### src/rtl/alu_sequencer.sv
// Hardwired fetch + three-operand ALU control sequencer for the single-bus Datapath.
// Optional single-step mode is enabled by defining SEQ_STEP_EN (adds the step port).
module alu_sequencer (
   input  logic        clock,
   input  logic        clear,
   input  logic        start,
   input  logic [31:0] ir,
`ifdef SEQ_STEP_EN
   input  logic        step,
`endif
   output logic        PCout,
   output logic        MARin,
   output logic        IncPC,
   output logic        PCin,
   output logic        Read,
   output logic        MDRin,
   output logic        MDRout,
   output logic        IRin,
   output logic        Yin,
   output logic        Zin,
   output logic        Zlowout,
   output logic        Zhighout,
   output logic        HIin,
   output logic        LOin,
   output logic [15:0] Rout,
   output logic [15:0] Rin,
   output logic [4:0]  opcode,
   output logic        busy,
   output logic        done
);

   localparam logic [4:0] MUL_OP = 5'b01111;
   localparam logic [4:0] DIV_OP = 5'b10000;
   localparam logic [4:0] NOP_OP = 5'b11010;

   typedef enum logic [2:0] {
      IDLE = 3'd0,
      T0   = 3'd1,
      T1   = 3'd2,
      T2   = 3'd3,
      T3   = 3'd4,
      T4   = 3'd5,
      T5   = 3'd6,
      T6   = 3'd7
   } state_t;

   state_t     state_q, state_d;
   logic [4:0] irOp;
   logic [3:0] irRa, irRb, irRc;
   logic       isNop, isLong, isFinal, advance;
   logic       unusedIrBits;

   assign irOp         = ir[31:27];
   assign irRa         = ir[26:23];
   assign irRb         = ir[22:19];
   assign irRc         = ir[18:15];
   assign unusedIrBits = ^ir[14:0];
   assign isNop        = (irOp == NOP_OP);
   assign isLong       = (irOp == MUL_OP) || (irOp == DIV_OP);

`ifdef SEQ_STEP_EN
   assign advance = step;
`else
   assign advance = 1'b1;
`endif

   function automatic logic [15:0] oneHot(input logic [3:0] idx);
      oneHot = 16'h0001 << idx;
   endfunction

   // The final state depends on the freshly loaded IR, so it is decoded from ir rather than stored.
   assign isFinal = ((state_q == T3) && isNop) ||
                    ((state_q == T5) && !isLong) ||
                    (state_q == T6);

   always_comb begin
      state_d = state_q;
      if (state_q == IDLE) begin
         if (start) state_d = T0;
      end else if (advance) begin
         if (isFinal) begin
            state_d = start ? T0 : IDLE;
         end else begin
            case (state_q)
               T0:      state_d = T1;
               T1:      state_d = T2;
               T2:      state_d = T3;
               T3:      state_d = T4;
               T4:      state_d = T5;
               T5:      state_d = T6;
               default: state_d = IDLE;
            endcase
         end
      end
   end

   always_ff @(posedge clock or posedge clear) begin
      if (clear) state_q <= IDLE;
      else       state_q <= state_d;
   end

   // Outputs are a pure decode of state and ir so that clear silences them without a clock edge.
   always_comb begin
      PCout    = 1'b0;
      MARin    = 1'b0;
      IncPC    = 1'b0;
      PCin     = 1'b0;
      Read     = 1'b0;
      MDRin    = 1'b0;
      MDRout   = 1'b0;
      IRin     = 1'b0;
      Yin      = 1'b0;
      Zin      = 1'b0;
      Zlowout  = 1'b0;
      Zhighout = 1'b0;
      HIin     = 1'b0;
      LOin     = 1'b0;
      Rout     = 16'h0000;
      Rin      = 16'h0000;
      opcode   = NOP_OP;
      busy     = (state_q != IDLE);
      done     = isFinal;
      case (state_q)
         T0: begin
            PCout = 1'b1;
            MARin = 1'b1;
            IncPC = 1'b1;
            Zin   = 1'b1;
         end
         T1: begin
            Zlowout = 1'b1;
            PCin    = 1'b1;
            Read    = 1'b1;
            MDRin   = 1'b1;
         end
         T2: begin
            MDRout = 1'b1;
            IRin   = 1'b1;
         end
         T3: begin
            if (!isNop) begin
               Rout = oneHot(irRb);
               Yin  = 1'b1;
            end
         end
         T4: begin
            Rout   = oneHot(irRc);
            opcode = irOp;
            Zin    = 1'b1;
         end
         T5: begin
            Zlowout = 1'b1;
            if (isLong) LOin = 1'b1;
            else        Rin  = oneHot(irRa);
         end
         T6: begin
            Zhighout = 1'b1;
            HIin     = 1'b1;
         end
         default: begin
         end
      endcase
   end

endmodule
### config.mk
export PLATFORM = asap7
export DESIGN_NAME = alu_sequencer
export DESIGN_NICKNAME = d
export VERILOG_FILES = /design/src/rtl/alu_sequencer.sv
export SDC_FILE = /design/constraint.sdc
export NUM_CORES = 1
export LEC_CHECK = 0
export ABC_AREA = 1
export BUFFER_PORTS_ARGS = -buffer_cell BUFx2_ASAP7_75t_R
export CELL_PAD_IN_SITES_DETAIL_PLACEMENT = 1
export CELL_PAD_IN_SITES_GLOBAL_PLACEMENT = 1
export CORE_ASPECT_RATIO = 1.25
export CORE_MARGIN = 1
export CORE_UTILIZATION = 28
export CORNER = TC
export DETAILED_ROUTE_END_ITERATION = 12
export PLACE_DENSITY_LB_ADDON = 0.12
export SYNTH_ARGS = -nofsm -noshare
export SYNTH_HDL_FRONTEND = slang
export SYNTH_SLANG_ARGS = --single-unit
export TNS_END_PERCENT = 10
### constraint.sdc
# times in ps, capacitances in fF
create_clock -name clock -period 430 [get_ports clock]
set_clock_uncertainty 20 [all_clocks]
set_input_delay 43 -clock clock [delete_from_list [all_inputs] [get_ports clock]]
set_output_delay 43 -clock clock [all_outputs]
set_load 10 [all_outputs]
==> run metrics, run 1 <==
first-pass GRT wire length=687 um; net load switching power=0.173 mW; register area share after synthesis=0.0768; critical path startpoint category=register; CTS resizes=0; TritonCTS Buffers=3; fillcell total=392; top-area cell type share of the netlist area=0.157; M2 Wirelength=137 um; Detail Placement HPWL=393 um; CTS Root Cell=BUFx2; max_slew headroom=0.696; sequential power share=0.112; routed wl M3=215 um; die height=10.1 um; cell type with the largest total area after synthesis=OAI22x1; Ys Warns=1; total negative slack=0 ps; Synth area leaders=OAI22x1 16%, OR3x1 15%, NOR2x2 9.8%; # Post-CTS Setup Buffers=0; Biggest register=state_q; Worst Path Arrival=329 ps; sinks on the clock net=3; Hold Slack=6.54 ps; final core utilization=0.420; Cells after Synth=142; nets@finish=246; CP max FO=8; wire length per cell=1.58 um; Core Area=50.3 um2; Async SR Flop Fraction=1.00; first-pass detailed-route iteration total=2; run status=finished clean; Tcrit/Tclk final=0.911; CP endpoint kind=output port; Required @ worst endpoint=367 ps; Fin. Hold Viols=0; layout cell share with drive strength beyond 1=0.481; Synth Flop Type=DFFASRHQNx1; Pleak=17.3 nW; number of remaining DRC errors=0; fin. max-slew vios=0; H-Tree Depth=1; Worst VDD drop=2.71 mV; FF+latch count, synth=3; Die ar.=86.2 um2; All-Layer GR Usage=0.0617; Least-Margin Pin Slew=97.3 ps; post-layout worst setup margin=38.2 ps; Sw Ratio=0.690; mean cell area of the mapped netlist=0.104 um2; number of global-route vias before repair=1564; non-filler instance count after layout=268; Final Power=0.251 mW; worst skew pair latency=34 ps; Initial Util=0.294; number of max-cap violations=0; Worst Hold Class=in -> async; clock slew at reported path FFs=10 ps; Internal Power=0.0778 mW; top-count cell post-synth=OR3x1; post-route ant nets=0; CTS tree=done; synth cell count leaders=25 x OR3x1, 20 x INVx1, 16 x OAI22x1; top flop regs=state_q x3; Routability Congestion=0.501; Post-Syn Area=14.8 um2; Comb power frac=0.834; Die W=8.51 um; pre-CTS setup slack=74.8 ps; final wirelength=423 um; Area Overhead vs Synth=42.5%; largest net degree at the start of global routing=9; PortBufs=72; # diodes=0; vias per cell=5.47; PwrDens=11900 mW/mm2; clock share of power=0.053; fin area=21.1 um2; total congestion overflow=0; I/O pin count=88; # rows=29; Placed Area=20.7 um2; number of DRC markers in iteration 0=17; Final min period=392 ps; clk buf depth=2; RSZ-0062 raised after global routing=no; via count=1466; Cell variety after synth=27; M4 routed WL=38 um; Achievable Freq=2550 MHz; Largest register FFs=3; # setup viols final=0; dpl cells=263; WS Path Type=reg -> out
## kinds of logic (layout without fill, tap and decap cells)
group	count (synthesis)	after routing	share of synthesized area
compound gates	24	24	0.218
other cells	1	3	0.00295
simple gates	80	80	0.553
flops	3	3	0.0768
buf+inv	34	100	0.150
## cell usage in the layout, fill, tap and decap left out, drive strengths merged
cell       Yosys  routed
OR4            2       2
AND3           7       7
INV           23      23
OR2            1       1
NAND2         14      14
AND4           1       1
BUF           11      77
NOR2          24      24
OR3           25      25
AOI21          2       2
NAND3          2       2
NOR3           2       2
AO21           1       1
DFFASRHQN      3       3
OA21           1       1
TIEHI          1       3
AND2           2       2
OAI21          4       4
OAI22         16      16
## final timing paths
kind	end	start	slack (ps)	cells past startpoint
min	state_q[0]	clear	7	3
min reg2reg	state_q[1]	state_q[1]	101	3
max reg2reg	state_q[2]	state_q[1]	160	5
min in group clock	state_q[0]	start	10	3
max in group asynchronous	state_q[1]	clear	369	3
max	Rin[5]	state_q[0]	38	8
## critical path, stage by stage (launching register included)
cell and delay [ps]:
DFFASRHQNx1 94, INVx6 22, NOR2x2 16, NAND2x2 18
INVx2 11, OAI21x1 13, OR2x2 58, NOR2x2 18
BUFx2 38
## power groups by stage
stage	logic [mW]	registers (mW)	clock network, mW
floorplan	0.194	0.0193	0
detailed placement	0.211	0.0281	0
finish	0.209	0.0282	0.0134
CTS	0.212	0.0279	0.0134
global placement	0.211	0.0282	0
global route	0.217	0.0290	0.0145
## repair_timing
item	4_1_cts	5_1_grt
endpoints found under the hold margin	3	0
hold buffers	1	0
setup endpoints to repair	0	0
## metal layers
metal  up-vias  part of all wire  track usage
M4          41             0.090       0.0221
M3          87              0.51        0.134
M2         733              0.32        0.114
M1         605                 -            -
M5           0             0.073       0.0285
M6           0                 0            0
M7           -                 0            0
## area by class of cell
cell class	instances	area, um2	share of cell area
clock buffers	4	0.292	0.0138
inverters	23	1.12	0.0532
multi-input cells	104	11.4	0.541
flip-flops and latches	3	1.14	0.0539
well taps	58	1.69	0.0801
tie cells	3	0.131	0.00622
repair buffers	73	5.32	0.252
(Power assumes the default switching activity.)
==> run 2: changes to the inputs <==
- CORE_UTILIZATION: 28 -> 26
- clock period: 430 -> 350 ps (I/O delays scaled with it)
==> run metrics, run 2 (synthesized netlist as in run 1, its figures left out) <==
fin area=21.9 um2 (was 21.1 um2); PortBufs=72 (unchanged); wire length per cell=1.64 um (was 1.58 um); Detail Placement HPWL=409 um (was 393 um); CTS tree=done (unchanged); PwrDens=15000 mW/mm2 (was 11900 mW/mm2); number of max-cap violations=0 (unchanged); I/O pin count=88 (unchanged); most frequent cells in the layout=78 x BUFx2, 24 x OR3x1, 19 x INVx1, 16 x OAI22x1, 14 x NOR2x1 (was 77 x BUFx2, 25 x OR3x1, 20 x INVx1, 16 x OAI22x1, 14 x NOR2x1); fin. max-slew vios=0 (unchanged); fillcell total=412 (was 392); largest net degree at the start of global routing=9 (unchanged); layout cell share with drive strength beyond 1=0.507 (was 0.481); dpl cells=267 (was 263); number of remaining DRC errors=0 (unchanged); All-Layer GR Usage=0.0617 (about the same); Worst Path Arrival=281 ps (was 329 ps); first-pass GRT wire length=746 um (was 687 um); Die W=8.75 um (was 8.51 um); Biggest register=state_q (unchanged); CP endpoint kind=output port (unchanged); Max stage delay cell, worst path=DFFASRHQNx1 (unchanged); # setup viols final=0 (unchanged); worst skew pair latency=35 ps (was 34 ps); Pleak=18.3 nW (was 17.3 nW); Area Overhead vs Synth=47.7% (was 42.5%); sinks on the clock net=3 (unchanged); CTS Root Cell=BUFx2 (unchanged); critical path startpoint category=register (unchanged); non-filler instance count after layout=275 (was 268); TritonCTS Buffers=3 (unchanged); nets@finish=251 (was 246); number of global-route vias before repair=1607 (was 1564); Achievable Freq=2970 MHz; # diodes=0 (unchanged); Die ar.=91.4 um2 (was 86.2 um2); Least-Margin Pin Slew=52.4 ps (was 97.3 ps); WS Path Type=reg -> out (unchanged); top flop regs=state_q x3 (unchanged); via count=1519 (was 1466); vias per cell=5.52 (was 5.47); Fin. Hold Viols=0 (unchanged); total congestion overflow=0 (unchanged); H-Tree Depth=1 (unchanged); leading cell type in the layout, fill and taps excluded=BUFx2 (unchanged); final core utilization=0.403 (was 0.420); worst-path cell chain=BUFx6f -> AND2x2 -> NAND2x2 -> OR3x2 -> OAI22x1 -> BUFx2 (was INVx6 -> NOR2x2 -> NAND2x2 -> INVx2 -> OAI21x1 -> OR2x2 -> NOR2x2 -> BUFx2); die height=10.4 um (was 10.1 um); Initial Util=0.273 (was 0.294); slowest stage delay, CP=57 ps (was 94 ps); Largest register FFs=3 (unchanged); Routability Congestion=0.495 (was 0.501); CP max FO=8 (unchanged); multi-input combinational cell area=11.6 um2 (was 11.4 um2); number of DRC markers in iteration 0=6 (was 17); post-route ant nets=0 (unchanged); # rows=30 (was 29); Core Area=54.2 um2 (was 50.3 um2); clk buf depth=2 (unchanged); Sequential Area=1.14 um2 (unchanged); final wirelength=451 um (was 423 um); Final min period=336 ps; clock slew at reported path FFs=10 ps (about the same); Required @ worst endpoint=295 ps (was 367 ps); Tcrit/Tclk final=0.961; RSZ-0062 raised after global routing=no (unchanged); max_slew headroom=0.836 (was 0.696); Worst VDD drop=1.92 mV (was 2.71 mV); Worst Hold Class=in -> reg (was in -> async); run status=finished clean (unchanged); first-pass detailed-route iteration total=2 (unchanged); Placed Area=21.0 um2 (was 20.7 um2)
run 2: what timing repair did:
action,CTS,global route
setup buffers,1,1
hold buffers,2,0
endpoints found under the setup margin,16,25
gates resized for setup,2,3
hold endpoints to repair,3,0
run 2: power by group:
group	internal, mW	total [mW]	leakage [nW]	switching [mW]
clock network	0.0114	0.0169	0.273	0.00554
logic	0.0785	0.288	17.5	0.210
registers	0.0190	0.0228	0.540	0.00385
run 2: layout make-up:
cell class | instances | share of cell area
well taps | 60 | 0.0799
flip-flops and latches | 3 | 0.0520
clock buffers | 4 | 0.0133
tie cells | 3 | 0.00600
inverters | 23 | 0.0520
repair buffers | 78 | 0.268
multi-input cells | 104 | 0.529
run 2: through the flow:
| stage | hold slack [ps] | total power [mW] | setup slack [ps] | TNS, ps |
|---|---|---|---|---|
| floorplan | 0.536 | 0.262 | 1.20 | 0 |
| global placement | 18.4 | 0.300 | 20.7 | 0 |
| detailed placement | 19.1 | 0.301 | 17.1 | 0 |
| CTS | 2.11 | 0.324 | -0.986 | -2.53 |
| global route | 3.02 | 0.339 | 2.27 | 0 |
| finish | 2.13 | 0.328 | 13.6 | 0 |
run 2: routing by layer:
layer | part of all wire | track usage | wire length, um
M2 | 0.35 | 0.117 | 156
M3 | 0.52 | 0.135 | 235
M4 | 0.058 | 0.0176 | 26
M5 | 0.071 | 0.0278 | 32
M6 | 0 | 0 | 0
M7 | 0 | 0 | 0
run 2: critical path, delay by kind of cell (launching register included):
family          cells  cell delay, ps
buf+inv             2              65
simple gates        3             100
flops               1              57
compound gates      1              18
run 2: path summary, 6_finish.rpt:
path | end | cells after the start | slack (ps) | from
hold / removal | state_q[0] | 3 | 2 | start
hold reg to reg | state_q[0] | 4 | 87 | state_q[0]
max in group asynchronous | state_q[0] | 4 | 280 | clear
setup / recovery | Rout[6] | 6 | 14 | state_q[1]
setup reg to reg | state_q[2] | 6 | 110 | state_q[0]
min in group asynchronous | state_q[2] | 4 | 15 | clear
==> run 3: changes to the inputs <==
- PLACE_DENSITY: default -> 0.88
- PLACE_DENSITY_LB_ADDON: 0.12 -> default
==> run metrics, run 3 (synthesized netlist as in run 1, its figures left out) <==
delay-heaviest family, CP=simple AND/OR/NAND/NOR gates (unchanged); largest net degree at the start of global routing=9 (unchanged); Worst Hold Depth=3 (unchanged); clock slew at reported path FFs=9 ps (was 10 ps); via count=1530 (was 1519); number of global-route vias before repair=1519 (was 1607); I/O pin count=88 (unchanged); Sw Ratio=0.667 (was 0.668); Comb power frac=0.880 (was 0.879); clk buf depth=2 (unchanged); first-pass GRT wire length=730 um (was 746 um); clock share of power=0.051 (was 0.052); TritonCTS Buffers=3 (unchanged); PortBufs=72 (unchanged); fin area=21.9 um2 (unchanged); sequential power share=0.069 (was 0.070); first-pass detailed-route iteration total=2 (unchanged); net load switching power=0.219 mW (about the same); Initial Util=0.273 (unchanged); # diodes=0 (unchanged); run status=finished clean (unchanged); Biggest register=state_q (unchanged); nets@finish=251 (unchanged); fillcell total=396 (was 412); post-layout worst setup margin=15.4 ps (was 13.6 ps); hold wc startpoint=start (unchanged); Crit. path cell count=6 (unchanged); top flop regs=state_q x3 (unchanged); Hold Slack=2.17 ps (was 2.13 ps); worst skew pair latency=35 ps (about the same); Worst Hold Class=in -> reg (unchanged); post-route ant nets=0 (unchanged); wire length per cell=1.66 um (was 1.64 um); Largest register FFs=3 (unchanged); setup slack, reg-to-reg=116 ps (was 110 ps); Core Area=54.2 um2 (unchanged); Max stage delay cell, worst path=DFFASRHQNx1 (unchanged); routed wl M3=216 um (was 235 um); RSZ-0062 raised after global routing=no (unchanged); Detail Placement HPWL=400 um (was 409 um); # setup viols final=0 (unchanged); Final min period=335 ps (was 336 ps); H-Tree Depth=1 (unchanged); Least-Margin Pin Slew=52.8 ps (was 52.4 ps); Pleak=18.3 nW (unchanged); sinks on the clock net=3 (unchanged); layout cell share with drive strength beyond 1=0.507 (unchanged); worst-path cell chain=BUFx6f -> AND2x2 -> NAND2x2 -> OR3x2 -> OAI22x1 -> BUFx2 (unchanged); Die W=8.75 um (unchanged); fin. max-slew vios=0 (unchanged); M2 Wirelength=163 um (was 156 um); critical path startpoint category=register (unchanged); Required @ worst endpoint=295 ps (about the same); Area Overhead vs Synth=47.7% (unchanged); CP max FO=8 (unchanged); Routability Congestion=0.566 (was 0.495); CTS Root Cell=BUFx2 (unchanged); number of max-cap violations=0 (unchanged); RR Startpoint=state_q[0] (unchanged); Worst VDD drop=2.26 mV (was 1.92 mV); M4 routed WL=61 um (was 26 um); Tcrit/Tclk final=0.956 (was 0.961); total negative slack=0 ps (unchanged); Achievable Freq=2990 MHz (was 2970 MHz); Placed Area=21.0 um2 (unchanged); max_slew headroom=0.835 (was 0.836); number of DRC markers in iteration 0=11 (was 6); buffer and inverter count on the worst path=2 (unchanged); leading cell type in the layout, fill and taps excluded=BUFx2 (unchanged); number of remaining DRC errors=0 (unchanged); die height=10.4 um (unchanged); slowest stage delay, CP=57 ps (about the same); vias per cell=5.56 (was 5.52); DR top layer=M5 (unchanged); CP endpoint kind=output port (unchanged); Die ar.=91.4 um2 (unchanged); WS Path Type=reg -> out (unchanged); total congestion overflow=0 (unchanged); PwrDens=15000 mW/mm2 (about the same); pre-CTS setup slack=19.3 ps (was 17.1 ps); All-Layer GR Usage=0.0611 (was 0.0617); Fin. Hold Viols=0 (unchanged); final core utilization=0.403 (unchanged); final wirelength=457 um (was 451 um); FF-to-FF path depth=6 (unchanged); Worst Path Arrival=280 ps (was 281 ps); # rows=30 (unchanged); CTS tree=done (unchanged); Hold EP=state_q[0] (unchanged); RR Endpoint=state_q[2] (unchanged); Internal Power=0.109 mW (about the same); most frequent cells in the layout=78 x BUFx2, 24 x OR3x1, 19 x INVx1, 16 x OAI22x1, 14 x NOR2x1 (unchanged)
run 3: stage by stage:
step	total power, mW	instances
6_report	0.327	275
5_1_grt	0.339	275
4_1_cts	0.324	274
3_5_place_dp	0.301	267
3_3_place_gp	0.297	267
2_1_floorplan	0.262	144
run 3: final cells by class:
cell class                      count  area (um2)  area share
Clock buffer                        4       0.292      0.0133
Tap cell                           60        1.75      0.0799
Timing Repair Buffer               78        5.86       0.268
Multi-Input combinational cell    104        11.6       0.529
Sequential cell                     3        1.14      0.0520
Tie cell                            3       0.131     0.00600
Inverter                           23        1.14      0.0520
run 3: power by group through the flow:
stage,clock [mW],combinational (mW),sequential (mW)
2_1_floorplan,0,0.238,0.0237
3_3_place_gp,0,0.268,0.0290
3_5_place_dp,0,0.271,0.0291
4_1_cts,0.0171,0.281,0.0260
5_1_grt,0.0176,0.299,0.0228
6_report,0.0168,0.288,0.0225
run 3: worst max-delay path by stage:
stage / slack, ps / startpoint / end
global route: 7 / state_q[0] / Rout[9]
floorplan: 1 / state_q[1] / done
finish: 15 / state_q[1] / Rout[1]
CTS: 2 / state_q[1] / Rout[1]
global placement: 22 / state_q[0] / Rin[2]
detailed placement: 19 / state_q[0] / Rin[6]
run 3: layer usage:
metal	vias up	GRT usage
M7	-	0
M6	0	0
M5	0	0.0171
M4	17	0.0338
M3	102	0.121
M2	796	0.126
M1	615	-
run 3: timing repair:
item / 4_1_cts / 5_1_grt
gates resized for setup: 3 / 2
hold buffers: 2 / 0
pin swaps: 0 / 0
setup buffers: 1 / 1
endpoints found under the setup margin: 16 / 24
endpoints found under the hold margin: 3 / 0
run 3: tightest hold or removal path, delay by kind of cell:
family / cells / cell delay, ps
buffers and inverters: 2 / 25
AO/OA/AOI/OAI: 1 / 9
